--- src/rtl/ram_sweep_tester_if.sv ---
// Bus between the sweep sequencer (master) and the 256 x 16 single-port RAM (slave).
interface ram_sweep_tester_if;
  logic [7:0]  RamAddr;
  logic [15:0] RamDin;
  logic        RamWren;
  logic        RamRden;
  logic [15:0] RamQ;

  modport master (output RamAddr, output RamDin, output RamWren, output RamRden, input RamQ);
  modport slave  (input RamAddr, input RamDin, input RamWren, input RamRden, output RamQ);
endinterface

--- src/rtl/ram_sweep_tester.sv ---
// Writes a seeded pattern to all 256 RAM words, reads them back through an
// RD_LAT-aligned compare pipe and reports pass/fail, error count and first bad address.
module ram_sweep_tester #(
  parameter int RD_LAT = 1
) (
  input  logic                      Clk,
  input  logic                      Reset,
  input  logic                      Start,
  input  logic [15:0]               Seed,
  ram_sweep_tester_if.master        ram,
  output logic                      Busy,
  output logic                      Done,
  output logic                      Pass,
  output logic [8:0]                ErrCount,
  output logic [7:0]                FirstErrAddr
);

  // One extra stage because RamQ only settles after the RD_LAT-th edge.
  localparam int PIPE_DEPTH = RD_LAT + 1;

  typedef enum logic [2:0] {
    ST_IDLE  = 3'd0,
    ST_WRITE = 3'd1,
    ST_READ  = 3'd2,
    ST_DRAIN = 3'd3,
    ST_DONE  = 3'd4
  } state_t;

  function automatic logic [15:0] pattern_f(input logic [7:0] a, input logic [15:0] seed);
    return {~a, a} ^ seed;
  endfunction

  state_t                  state_r, state_s;
  logic [7:0]              addr_r;
  logic [15:0]             seed_r;
  logic [15:0]             exp_pipe_r [PIPE_DEPTH];
  logic [7:0]              adr_pipe_r [PIPE_DEPTH];
  logic [PIPE_DEPTH-1:0]   vld_pipe_r;
  logic [8:0]              err_cnt_r, err_cnt_s;
  logic [7:0]              first_err_r;
  logic                    pass_r, busy_r, done_r;
  logic [7:0]              ram_addr_r, addr_s;
  logic [15:0]             ram_din_r, din_s;
  logic                    ram_wren_r, ram_rden_r, wren_s, rden_s, busy_s, done_s;
  logic                    start_ok_s, mismatch_s, drain_done_s;

  // Start acceptance, compare result and drain completion.
  always_comb begin
    start_ok_s   = Start && ((state_r == ST_IDLE) || (state_r == ST_DONE));
    mismatch_s   = vld_pipe_r[PIPE_DEPTH-1] && (ram.RamQ != exp_pipe_r[PIPE_DEPTH-1]);
    drain_done_s = (vld_pipe_r[PIPE_DEPTH-2:0] == {(PIPE_DEPTH-1){1'b0}});
    if (mismatch_s && (err_cnt_r != 9'd256)) begin
      err_cnt_s = err_cnt_r + 9'd1;
    end else begin
      err_cnt_s = err_cnt_r;
    end
  end

  // Next-state logic and next values of the registered RAM/status outputs.
  always_comb begin
    state_s = state_r;
    wren_s  = 1'b0;
    rden_s  = 1'b0;
    addr_s  = 8'd0;
    din_s   = 16'd0;
    case (state_r)
      ST_IDLE: begin
        if (start_ok_s) state_s = ST_WRITE;
        else            state_s = ST_IDLE;
      end
      ST_WRITE: begin
        wren_s = 1'b1;
        addr_s = addr_r;
        din_s  = pattern_f(addr_r, seed_r);
        if (addr_r == 8'd255) state_s = ST_READ;
        else                  state_s = ST_WRITE;
      end
      ST_READ: begin
        rden_s = 1'b1;
        addr_s = addr_r;
        if (addr_r == 8'd255) state_s = ST_DRAIN;
        else                  state_s = ST_READ;
      end
      ST_DRAIN: begin
        if (drain_done_s) state_s = ST_DONE;
        else              state_s = ST_DRAIN;
      end
      ST_DONE: begin
        if (start_ok_s) state_s = ST_WRITE;
        else            state_s = ST_DONE;
      end
      default: begin
        state_s = ST_IDLE;
      end
    endcase
    busy_s = ((state_r == ST_WRITE) || (state_r == ST_READ) || (state_r == ST_DRAIN)) &&
             (state_s != ST_DONE);
    done_s = (state_s == ST_DONE);
  end

  // State register.
  always_ff @(posedge Clk) begin
    if (Reset) state_r <= ST_IDLE;
    else       state_r <= state_s;
  end

  // Address counter, compare pipe, results and registered outputs.
  always_ff @(posedge Clk) begin
    if (Reset) begin
      addr_r      <= 8'd0;
      seed_r      <= 16'd0;
      vld_pipe_r  <= {PIPE_DEPTH{1'b0}};
      err_cnt_r   <= 9'd0;
      first_err_r <= 8'd0;
      pass_r      <= 1'b0;
      busy_r      <= 1'b0;
      done_r      <= 1'b0;
      ram_addr_r  <= 8'd0;
      ram_din_r   <= 16'd0;
      ram_wren_r  <= 1'b0;
      ram_rden_r  <= 1'b0;
      for (int i = 0; i < PIPE_DEPTH; i++) begin
        exp_pipe_r[i] <= 16'd0;
        adr_pipe_r[i] <= 8'd0;
      end
    end else begin
      ram_addr_r <= addr_s;
      ram_din_r  <= din_s;
      ram_wren_r <= wren_s;
      ram_rden_r <= rden_s;
      busy_r     <= busy_s;
      done_r     <= done_s;
      if (start_ok_s) begin
        seed_r      <= Seed;
        addr_r      <= 8'd0;
        err_cnt_r   <= 9'd0;
        first_err_r <= 8'd0;
        pass_r      <= 1'b0;
      end else begin
        if (wren_s || rden_s) addr_r <= addr_r + 8'd1;
        err_cnt_r <= err_cnt_s;
        if (mismatch_s && (err_cnt_r == 9'd0)) first_err_r <= adr_pipe_r[PIPE_DEPTH-1];
        if ((state_r == ST_DRAIN) && drain_done_s) pass_r <= (err_cnt_s == 9'd0);
      end
      vld_pipe_r    <= {vld_pipe_r[PIPE_DEPTH-2:0], rden_s};
      exp_pipe_r[0] <= pattern_f(addr_r, seed_r);
      adr_pipe_r[0] <= addr_r;
      for (int i = 1; i < PIPE_DEPTH; i++) begin
        exp_pipe_r[i] <= exp_pipe_r[i-1];
        adr_pipe_r[i] <= adr_pipe_r[i-1];
      end
    end
  end

  assign ram.RamAddr   = ram_addr_r;
  assign ram.RamDin    = ram_din_r;
  assign ram.RamWren   = ram_wren_r;
  assign ram.RamRden   = ram_rden_r;
  assign Busy          = busy_r;
  assign Done          = done_r;
  assign Pass          = pass_r;
  assign ErrCount      = err_cnt_r;
  assign FirstErrAddr  = first_err_r;

endmodule
--- src/flat_wrapper.sv ---
// flat-port wrapper written by rule: the top's interface ports become plain ports
module ram_sweep_tester_flat 
#(
  parameter int RD_LAT = 1
)
  (Clk, Reset, Start, Seed, Busy, Done, Pass, ErrCount, FirstErrAddr, ram_RamAddr, ram_RamDin, ram_RamWren, ram_RamRden, ram_RamQ);
  ram_sweep_tester_if ram_i ();
  input  logic Clk;
  input  logic Reset;
  input  logic Start;
  input  logic [15:0] Seed;
  output logic Busy;
  output logic Done;
  output logic Pass;
  output logic [8:0] ErrCount;
  output logic [7:0] FirstErrAddr;
  output wire logic [$bits(ram_i.RamAddr)-1:0] ram_RamAddr;
  output wire logic [$bits(ram_i.RamDin)-1:0] ram_RamDin;
  output wire logic [$bits(ram_i.RamWren)-1:0] ram_RamWren;
  output wire logic [$bits(ram_i.RamRden)-1:0] ram_RamRden;
  input wire logic [$bits(ram_i.RamQ)-1:0] ram_RamQ;
  assign ram_RamAddr = ram_i.RamAddr;
  assign ram_RamDin = ram_i.RamDin;
  assign ram_RamWren = ram_i.RamWren;
  assign ram_RamRden = ram_i.RamRden;
  assign ram_i.RamQ = ram_RamQ;
  ram_sweep_tester #(.RD_LAT(RD_LAT)) u_core (.Clk(Clk), .Reset(Reset), .Start(Start), .Seed(Seed), .ram(ram_i), .Busy(Busy), .Done(Done), .Pass(Pass), .ErrCount(ErrCount), .FirstErrAddr(FirstErrAddr));
endmodule
--- config.mk ---
export PLATFORM = asap7
export DESIGN_NAME = ram_sweep_tester_flat
export DESIGN_NICKNAME = d
export VERILOG_FILES = /design/src/rtl/ram_sweep_tester_if.sv /design/src/rtl/ram_sweep_tester.sv /design/src/flat_wrapper.sv
export SDC_FILE = /design/constraint.sdc
export NUM_CORES = 1
export LEC_CHECK = 0
export ABC_AREA = 1
export BUFFER_PORTS_ARGS = -buffer_cell BUFx2_ASAP7_75t_R
export CORE_ASPECT_RATIO = 1.1
export CORE_UTILIZATION = 40
export CORNER = BC
export CTS_BUF_LIST = BUFx8_ASAP7_75t_R
export DETAILED_ROUTE_END_ITERATION = 12
export GPL_TIMING_DRIVEN = 0
export PLACE_DENSITY = 0.66
export SYNTH_ARGS = -nofsm -noshare
export SYNTH_HDL_FRONTEND = slang
export SYNTH_SLANG_ARGS = --single-unit
--- constraint.sdc ---
# times in ps, capacitances in fF
create_clock -name Clk -period 250 [get_ports Clk]
set_input_delay 50 -clock Clk [delete_from_list [all_inputs] [get_ports Clk]]
set_output_delay 50 -clock Clk [all_outputs]
set_load 0.5 [all_outputs]
; ---- After elaboration in Yosys (flattened, before gate mapping)
; Memory sizes are Yosys's and may differ from the RTL's. A register that Yosys moved wholly into a read port is not among the register bits.
; Cells that the tools add are included.
[totals]
n_memories = 2
inputBits = 35
reg_bits = 67
ramBits = 48
[op_classes]
n_addsub = 2
n_bitwise = 9
reduce_logical = 17
n_mux = 16
eq_ne = 9
[mem_list]
columns = memory, depth, width, read_ports, rd_ports_with_merged_regs, wr, line_no
row1 = u_core.exp_pipe_r, 2, 16, 2, 0, 2, ram_sweep_tester.sv:36  ; logic [15:0] exp_pipe_r [PIPE_DEPTH];
row2 = u_core.adr_pipe_r, 2, 8, 2, 1, 2, ram_sweep_tester.sv:37  ; logic [7:0] adr_pipe_r [PIPE_DEPTH];
[ops]
columns = op, n
row1 = $mux W16, 2
row2 = $logic_not A9 Y1, 2
row3 = $mux W8, 2
row4 = $ne A16 B16 Y1, 1
row5 = $xor A16 B16 Y16, 1
row6 = $pmux W3 S5, 1
row7 = $add A9 B1 Y9 const B, 1
row8 = $mux W9, 1
row9 = $ne A9 B9 Y1 const B, 1
row10 = $add A8 B1 Y8 const B, 1
row11 = $eq A8 B8 Y1 const B, 1
row12 = $not A8 Y8, 1
row13 = $reduce_or A2 Y1, 4
row14 = $mux W1, 7
row15 = $eq A3 B2 Y1 const B, 2
row16 = $eq A3 B3 Y1 const B, 2
row17 = $logic_and A1 B1 Y1, 6
row18 = $mux W3, 2
row19 = $logic_or A1 B1 Y1, 4
row20 = $or A1 B1 Y1, 4
row21 = $eq A3 B1 Y1 const B, 1
row22 = $logic_not A3 Y1, 1
row23 = $ne A3 B3 Y1 const B, 1
row24 = $not A1 Y1, 3
row25 = $mux W2, 1

; ---- Logic depth before layout (Yosys ltp)
; Gate-level depths: netlist (run 1).
[logic_depth]
depth_word = 7
depth_mapped = 13

; ---- Least setup slack after synthesis (run 1)
; Ideal clock, no wire load.
[synth_timing]
path_type = input port to flip-flop
from = in ram_RamQ[0]
to = reg u_core.first_err_r[5] (netlist: u_core.FirstErrAddr[5]), read port of u_core.adr_pipe_r
setup_slack_ps = 24.6
stages = 10
t_arrival_ps = 210.3
required_time_ps = 234.8
path_cell_list = XOR2x2 NAND2x1 NOR2x1 NAND2x1 OAI21x1 OR3x1 BUFx6f BUFx12f NAND2x1 OA211x2
[synth_between]
elab_chain_len = 3
[synth_rtl]
columns = item, line_no
row1 = start: declaration, flat_wrapper.sv:21  ; input wire logic [$bits(ram_i.RamQ)-1:0] ram_RamQ;
row2 = $ne A16 B16 Y1, ram_sweep_tester.sv:50  ; mismatch_s = vld_pipe_r[PIPE_DEPTH-1] && (ram.RamQ != exp_pipe_r[PIPE_DEPTH-1]);
row3 = $logic_and A1 B1 Y1, ram_sweep_tester.sv:50
row4 = $logic_and A1 B1 Y1, ram_sweep_tester.sv:142  ; if (mismatch_s && (err_cnt_r == 9'd0)) first_err_r <= adr_pipe_r[PIPE_DEPTH-1];
row5 = end: declaration, ram_sweep_tester.sv:40  ; logic [7:0] first_err_r;
; No other way between the ends.
; A chain may end at the register's enable or synchronous reset.

; ---- Worst setup path in the final report (run 1)
[layout_timing]
from = reg u_core.err_cnt_r[0] (netlist: u_core.ErrCount[0])
to = reg u_core.pass_r (netlist: u_core.Pass)
[layout_between]
elab_chain_len = 4
[layout_rtl]
columns = item, line_no
row1 = start: declaration, ram_sweep_tester.sv:39  ; logic [8:0] err_cnt_r, err_cnt_s;
row2 = start signal: assignment, ram_sweep_tester.sv:141  ; err_cnt_r <= err_cnt_s;
row3 = "parallel branches: the longest is 2 deep, another holds $add A9 B1 Y9", n/a
row4 = $mux W9 *, ram_sweep_tester.sv:52  ; if (mismatch_s && (err_cnt_r != 9'd256)) begin
row5 = $logic_not A9 Y1 *, ram_sweep_tester.sv:143  ; if ((state_r == ST_DRAIN) && drain_done_s) pass_r <= (err_cnt_s == 9'd0);
row6 = end signal: assignment, ram_sweep_tester.sv:143
row7 = end: declaration, ram_sweep_tester.sv:41  ; logic pass_r, busy_r, done_r;
; Every way passes the cells marked *.

==> results.md, run 1 <==
* Critical path peak fanout at 4
* Final Total Pwr at 1.61 mW
* Power per cell area at 18,900 mW/mm2
* Port bufs at 79
* Syn Std Cell Area at 72.3 um2
* Iter 0 DRT Violations at 101
* Fin Hold WS at 22.2 ps
* # setup viols final at 0
* Drt total wl at 1.13 mm
* Cts repair resizes at 0
* RSZ-0062 raised after global routing: no
* Top cells by count, synth: DFFHQNx1, NOR2x1, INVx1, NAND2x1, AND2x2
* Pin count of the biggest net entering global routing at 17
* Worst Path Arrival at 271 ps
* GRT Residual Overflow at 0
* Largest cells by area after synthesis: DFFHQNx1, NOR2x1, NAND2x1
* DIE WIDTH at 14.8 um
* Post-detail-place hpwl at 936 um
* Flops & latches, synth at 121
* CTS sink cnt at 121
* Upper clock frequency limit at 4.37 GHz
* Antenna Nets Post-Route at 0
* CP required at 292 ps
* Synth cell types at 28
* # rows at 51
* Tmin final at 229 ps
* Final net count at 654
* Total number of vias at 4,098
* Setup Skew at 4.35 ps
* Core Region at 175 um2
* Routed len/inst at 1.54 um
* Max-cap violations at 0
* Register area share after synthesis at 48.8%
* Setup CP Type: reg -> reg
* Status: completed
* Initial core utilization at 41.2%
* Largest area contributor in the netlist: DFFHQNx1
* Hold Vio Cnt, Final at 0
* Post-CTS setup buffers at 0
* Clk Tree Root Cell: BUFx8
* First-pass GRT wire length at 1.86 mm
* Final worst-path cycle share at 91.6%
* Leakage at 54.0 nW
* CTS buffer count at 17
* Count leader, synth: DFFHQNx1
* Number of I/O pins at 81
* Post-Synthesis Cells at 521
* Worst Tran Pin Value at 71.5 ps
* Clock Latency Late Sink at 48 ps
* Post-synth ARST share at 0%
* Area of the die at 239 um2
* Peak VDD IR at 5570 uV
* Residual DRC at 0
* Avg Cell Area, Syn at 0.139 um2
* RePlAce Congestion at 0.526
* Warnings from Yosys at 1
* Share of layout cells above drive strength 1 at 40.5%
* Syn_nets at 556
* N_diodes at 0
* Fin util at 48.7%
* Startpoint Class: flip-flop
* Htree depth at 4
* Hold Path Class: in -> reg
* Clock Path Buffers at 2
* Via density at 5.58
* Fill count at 909
* Final slew viol count at 0
* Vias in the first global route at 4,195
* Die height at 16.1 um
* Reg2reg setup slack at 21 ps
* Ys flop type: DFFHQNx1
* Post-synth top area share at 48.8%
* CTS tree: built
* Gr usage total at 6.21%
* First-pass DRT Iterations at 3
* Clk slew on worst S/H paths at 13 ps
* Slew Limit Headroom at 77.7%
* Area grow syn2layout at 18.2%
* Worst setup EP type: flip-flop
* Hold Buf Count CTS at 0
[layout make-up]
class	count	area [um2]	share of cell area [%]
flip-flops and latches	121	35.3	41.3
plain buffers	17	1.50	1.76
multi-input cells	302	31.9	37.3
clock buffers	20	3.50	4.10
inverters	81	3.62	4.23
clock inverters	12	0.919	1.08
repair buffers	79	5.76	6.74
well taps	102	2.97	3.48
[per-stage QoR]
| step | setup TNS, ps | worst slack (ps) | instances | instance area (um2) |
|---|---|---|---|---|
| final | 0 | 20.9 | 734 | 85.4 |
| after global routing | 0 | 7.65 | 734 | 85.4 |
| after CTS | 0 | 20.1 | 734 | 85.4 |
| after detailed placement | -7.92 | -4.11 | 702 | 81.0 |
| after floorplan | 0 | 24.6 | 521 | 72.3 |
| after global placement | -6.17 | -3.25 | 702 | 81.0 |
[metal layers]
metal	part of all wire [%]	wire length, um	GRT usage [%]
M2	37	416	11.9
M3	52	588	13.2
M4	6.0	68	2.44
M5	5.2	59	2.65
M6	0	0	0
M7	0	0	0
[worst max-delay path, stage by stage, from the launching register on]
cell      delay [ps]
DFFHQNx1          53
NOR2x2            17
NAND2x2           15
NOR2x2            13
NAND2x2           16
NOR2x2            12
NAND2x1           16
INVx2              8
NAND2x2           14
NAND2x1           12
NAND2x1           13
NOR2x1            10
NAND3x1           15
AOI21x1            8
[state kept, by name (all words and copies together), names as in the netlist]
name and count:
u_core.Busy 1, u_core.ErrCount 9, u_core.FirstErrAddr 8, u_core.Pass 1
u_core.addr_r 8, u_core.adr_pipe_r 16, u_core.exp_pipe_r 32, u_core.ram.RamAddr 8
u_core.ram.RamDin 16, u_core.ram.RamWren 1, u_core.seed_r 16, u_core.state_r 3
u_core.vld_pipe_r 2
[placed cells by master, fill, tap and decap left out, drive strengths merged]
cell / synthesis / routed
BUF: 17 / 116
OA21: 18 / 18
AND2: 30 / 30
AND3: 9 / 9
NOR3: 1 / 1
XOR2: 21 / 21
NAND3: 3 / 3
OA211: 24 / 24
XNOR2: 22 / 22
AND5: 1 / 1
NAND2: 63 / 63
OR4: 1 / 1
AO21: 5 / 5
OR2: 2 / 2
DFFHQN: 121 / 121
OAI21: 10 / 10
AOI21: 4 / 4
AND4: 1 / 1
INV: 81 / 93
NOR2: 86 / 86
OR3: 1 / 1
[worst paths after layout]
path | from | endpoint | cells after the start
worst max-delay path | u_core.ErrCount[0] | u_core.Pass | 13
worst min-delay path | Seed[1] | u_core.seed_r[1] | 2
worst min register to register | u_core.adr_pipe_r[0][7] | u_core.adr_pipe_r[1][7] | 1
worst max register to register | u_core.ErrCount[0] | u_core.Pass | 13
[kinds of logic (layout without fill, tap and decap cells)]
logic type             after synthesis  count (layout)  synth area share [%]
AND/OR/NAND/NOR                    198             198                  25.3
flip-flops                         121             121                  48.8
buffers and inverters               98             209                  7.08
AO/OA/AOI/OAI                       61              61                  9.28
XOR/XNOR                            43              43                  9.54
[power breakdown]
part / switching, mW / leakage (nW) / total [mW] / internal [mW]
Sequential: 0.0172 / 19.7 / 0.781 / 0.764
Combinational: 0.0672 / 30.6 / 0.150 / 0.0831
Clock: 0.299 / 3.68 / 0.682 / 0.383
No activity file was read; power rests on OpenSTA's default activity.
==> inputs of run 2 (changes only) <==
- CORE_MARGIN: unset -> 1.2
- PLACE_DENSITY: 0.66 -> unset
==> run 2 against run 1 <==
Compared with the run above:
- power is essentially flat
- utilization is the same
- via count grew 0.71%
- sequential share of layout area is the same
- largest power group unchanged
==> results.md, run 2 (same netlist as run 1, synthesis figures left out) <==
* Drt total wl at 1.18 mm
* Setup Skew at 4.08 ps
* Cell Int Power at 1.25 mW
* Maximum single-stage delay on the critical path at 52 ps
* CP max stage cell: DFFHQNx1
* Peak VDD IR at 4240 uV
* Crit-path leading delay family: simple AND/OR/NAND/NOR gates
* Total number of vias at 4,127
* Hold Buf Count CTS at 0
* Post-detail-place hpwl at 971 um
* Clk slew on worst S/H paths at 12 ps
* Area of the die at 251 um2
* Final WS setup at 18.5 ps
* Die height at 16.5 um
* Fin util at 48.7%
* Final worst-path cycle share at 92.6%
* Combinational share of power at 9.4%
* First-pass GRT wire length at 1.95 mm
* GRT Residual Overflow at 0
* Worst setup EP type: flip-flop
* CP required at 292 ps
* Worst Path Arrival at 273 ps
* Max-cap violations at 0
* Hold Path Class: in -> reg
* Critical-path cell list: NOR2x2, NAND2x2, NOR2x2, NAND2x2, NOR2x2, NAND2x1, INVx2, NAND2x2, NAND2x1, NAND2x1, NOR2x1, NAND3x1, AOI21x1
* Share of layout cells above drive strength 1 at 40.6%
* Clock Latency Late Sink at 47 ps
* Sequential group share of total power at 48.5%
* Status: completed
* N_diodes at 0
* Number of I/O pins at 81
* Routed len/inst at 1.61 um
* Worst Tran Pin Value at 73.4 ps
* Sw Share at 22.2%
* Vias in the first global route at 4,266
* DIE WIDTH at 15.2 um
* # setup viols final at 0
* Initial core utilization at 41.2%
* Cts repair resizes at 0
* Power per cell area at 18,900 mW/mm2
* # rows at 51
* CTS tree: built
* WP buf/inv at 1
* Gr usage total at 6.18%
* WHS Path Cells at 2
* Largest register FFs at 32
* Antenna Nets Post-Route at 0
* Worst path depth at 13
* Setup CP Type: reg -> reg
* Area grow syn2layout at 18.2%
* Upper clock frequency limit at 4.32 GHz
* Most frequent cells in the layout: DFFHQNx1, BUFx2, NOR2x1
* Most flop-heavy register: u_core.exp_pipe_r
* Pre-CTS WS at -4.03 ps
* Clock power share at 42.2%
* Tmin final at 231 ps
* Port bufs at 79
* Slew Limit Headroom at 77.1%
* Worst R2R Path Depth at 13
* Via density at 5.63
* Residual DRC at 0
* Commonest non-fill, non-tap cell in the layout: DFFHQNx1
* Post-CTS setup buffers at 0
* RSZ-0062 raised after global routing: no
* Iter 0 DRT Violations at 150
* CTS sink cnt at 121
* Core Region at 175 um2
* Pin count of the biggest net entering global routing at 17
* Critical path peak fanout at 4
* CTS buffer count at 17
* NetSw at 0.358 mW
* Final net count at 654
* Leakage at 54.0 nW
* First-pass DRT Iterations at 3
* RePlAce Congestion at 0.519
* Clock Path Buffers at 2
* Hold Vio Cnt, Final at 0
* Htree depth at 4
* Final slew viol count at 0
* Startpoint Class: flip-flop
* Clk Tree Root Cell: BUFx8
run 2: path summary, 6_finish.rpt:
kind / from / to / slack, ps
max: u_core.ErrCount[0] / u_core.Pass / 19
min: Seed[0] / u_core.seed_r[0] / 23
max reg2reg: u_core.ErrCount[0] / u_core.Pass / 19
min reg2reg: u_core.exp_pipe_r[0][1] / u_core.exp_pipe_r[0][17] / 31
run 2: final cells by class:
class	count	area, um2
buffer	17	1.50
timing repair buffer	79	5.76
clock buffer	22	3.85
sequential	121	35.3
clock inverter	9	0.569
tap	102	2.97
fill	892	90.1
multi-input combinational	302	31.9
inverter	81	3.62
run 2: power by group through the flow:
| stage | logic (mW) | registers (mW) | clock network (mW) |
|---|---|---|---|
| 2_1_floorplan | 0.121 | 0.801 | 0 |
| 3_3_place_gp | 0.151 | 0.803 | 0 |
| 3_5_place_dp | 0.152 | 0.803 | 0 |
| 4_1_cts | 0.152 | 0.782 | 0.691 |
| 5_1_grt | 0.159 | 0.783 | 0.716 |
| 6_report | 0.151 | 0.782 | 0.681 |
run 2: layer usage:
layer / up-vias / routed length (um) / global-route usage (%)
M2: 2135 / 451 / 12.2
M1: 1777 / - / -
M3: 148 / 602 / 12.9
M5: 0 / 65 / 2.83
M6: 0 / 0 / 0
M7: - / 0 / 0
M4: 67 / 58 / 2.19
run 2: metrics by stage:
| step | TNS [ps] | total power, mW | hold WS [ps] | instances | area (um2) |
|---|---|---|---|---|---|
| 5_1_grt | 0 | 1.66 | 20.4 | 733 | 85.4 |
| 6_report | 0 | 1.61 | 23.1 | 733 | 85.4 |
| 2_1_floorplan | 0 | 0.922 | 32.8 | 521 | 72.3 |
| 3_5_place_dp | -7.97 | 0.955 | 33.1 | 702 | 81.0 |
| 3_3_place_gp | -7.63 | 0.953 | 33.1 | 702 | 81.0 |
| 4_1_cts | 0 | 1.63 | 21.8 | 733 | 85.4 |
run 2: worst register-to-register path, stage by stage (launching register included):
cell and delay, ps:
DFFHQNx1 52, NOR2x2 18, NAND2x2 15, NOR2x2 14, NAND2x2 16, NOR2x2 12
NAND2x1 16, INVx2 9, NAND2x2 14, NAND2x1 13, NAND2x1 13, NOR2x1 11
NAND3x1 16, AOI21x1 8
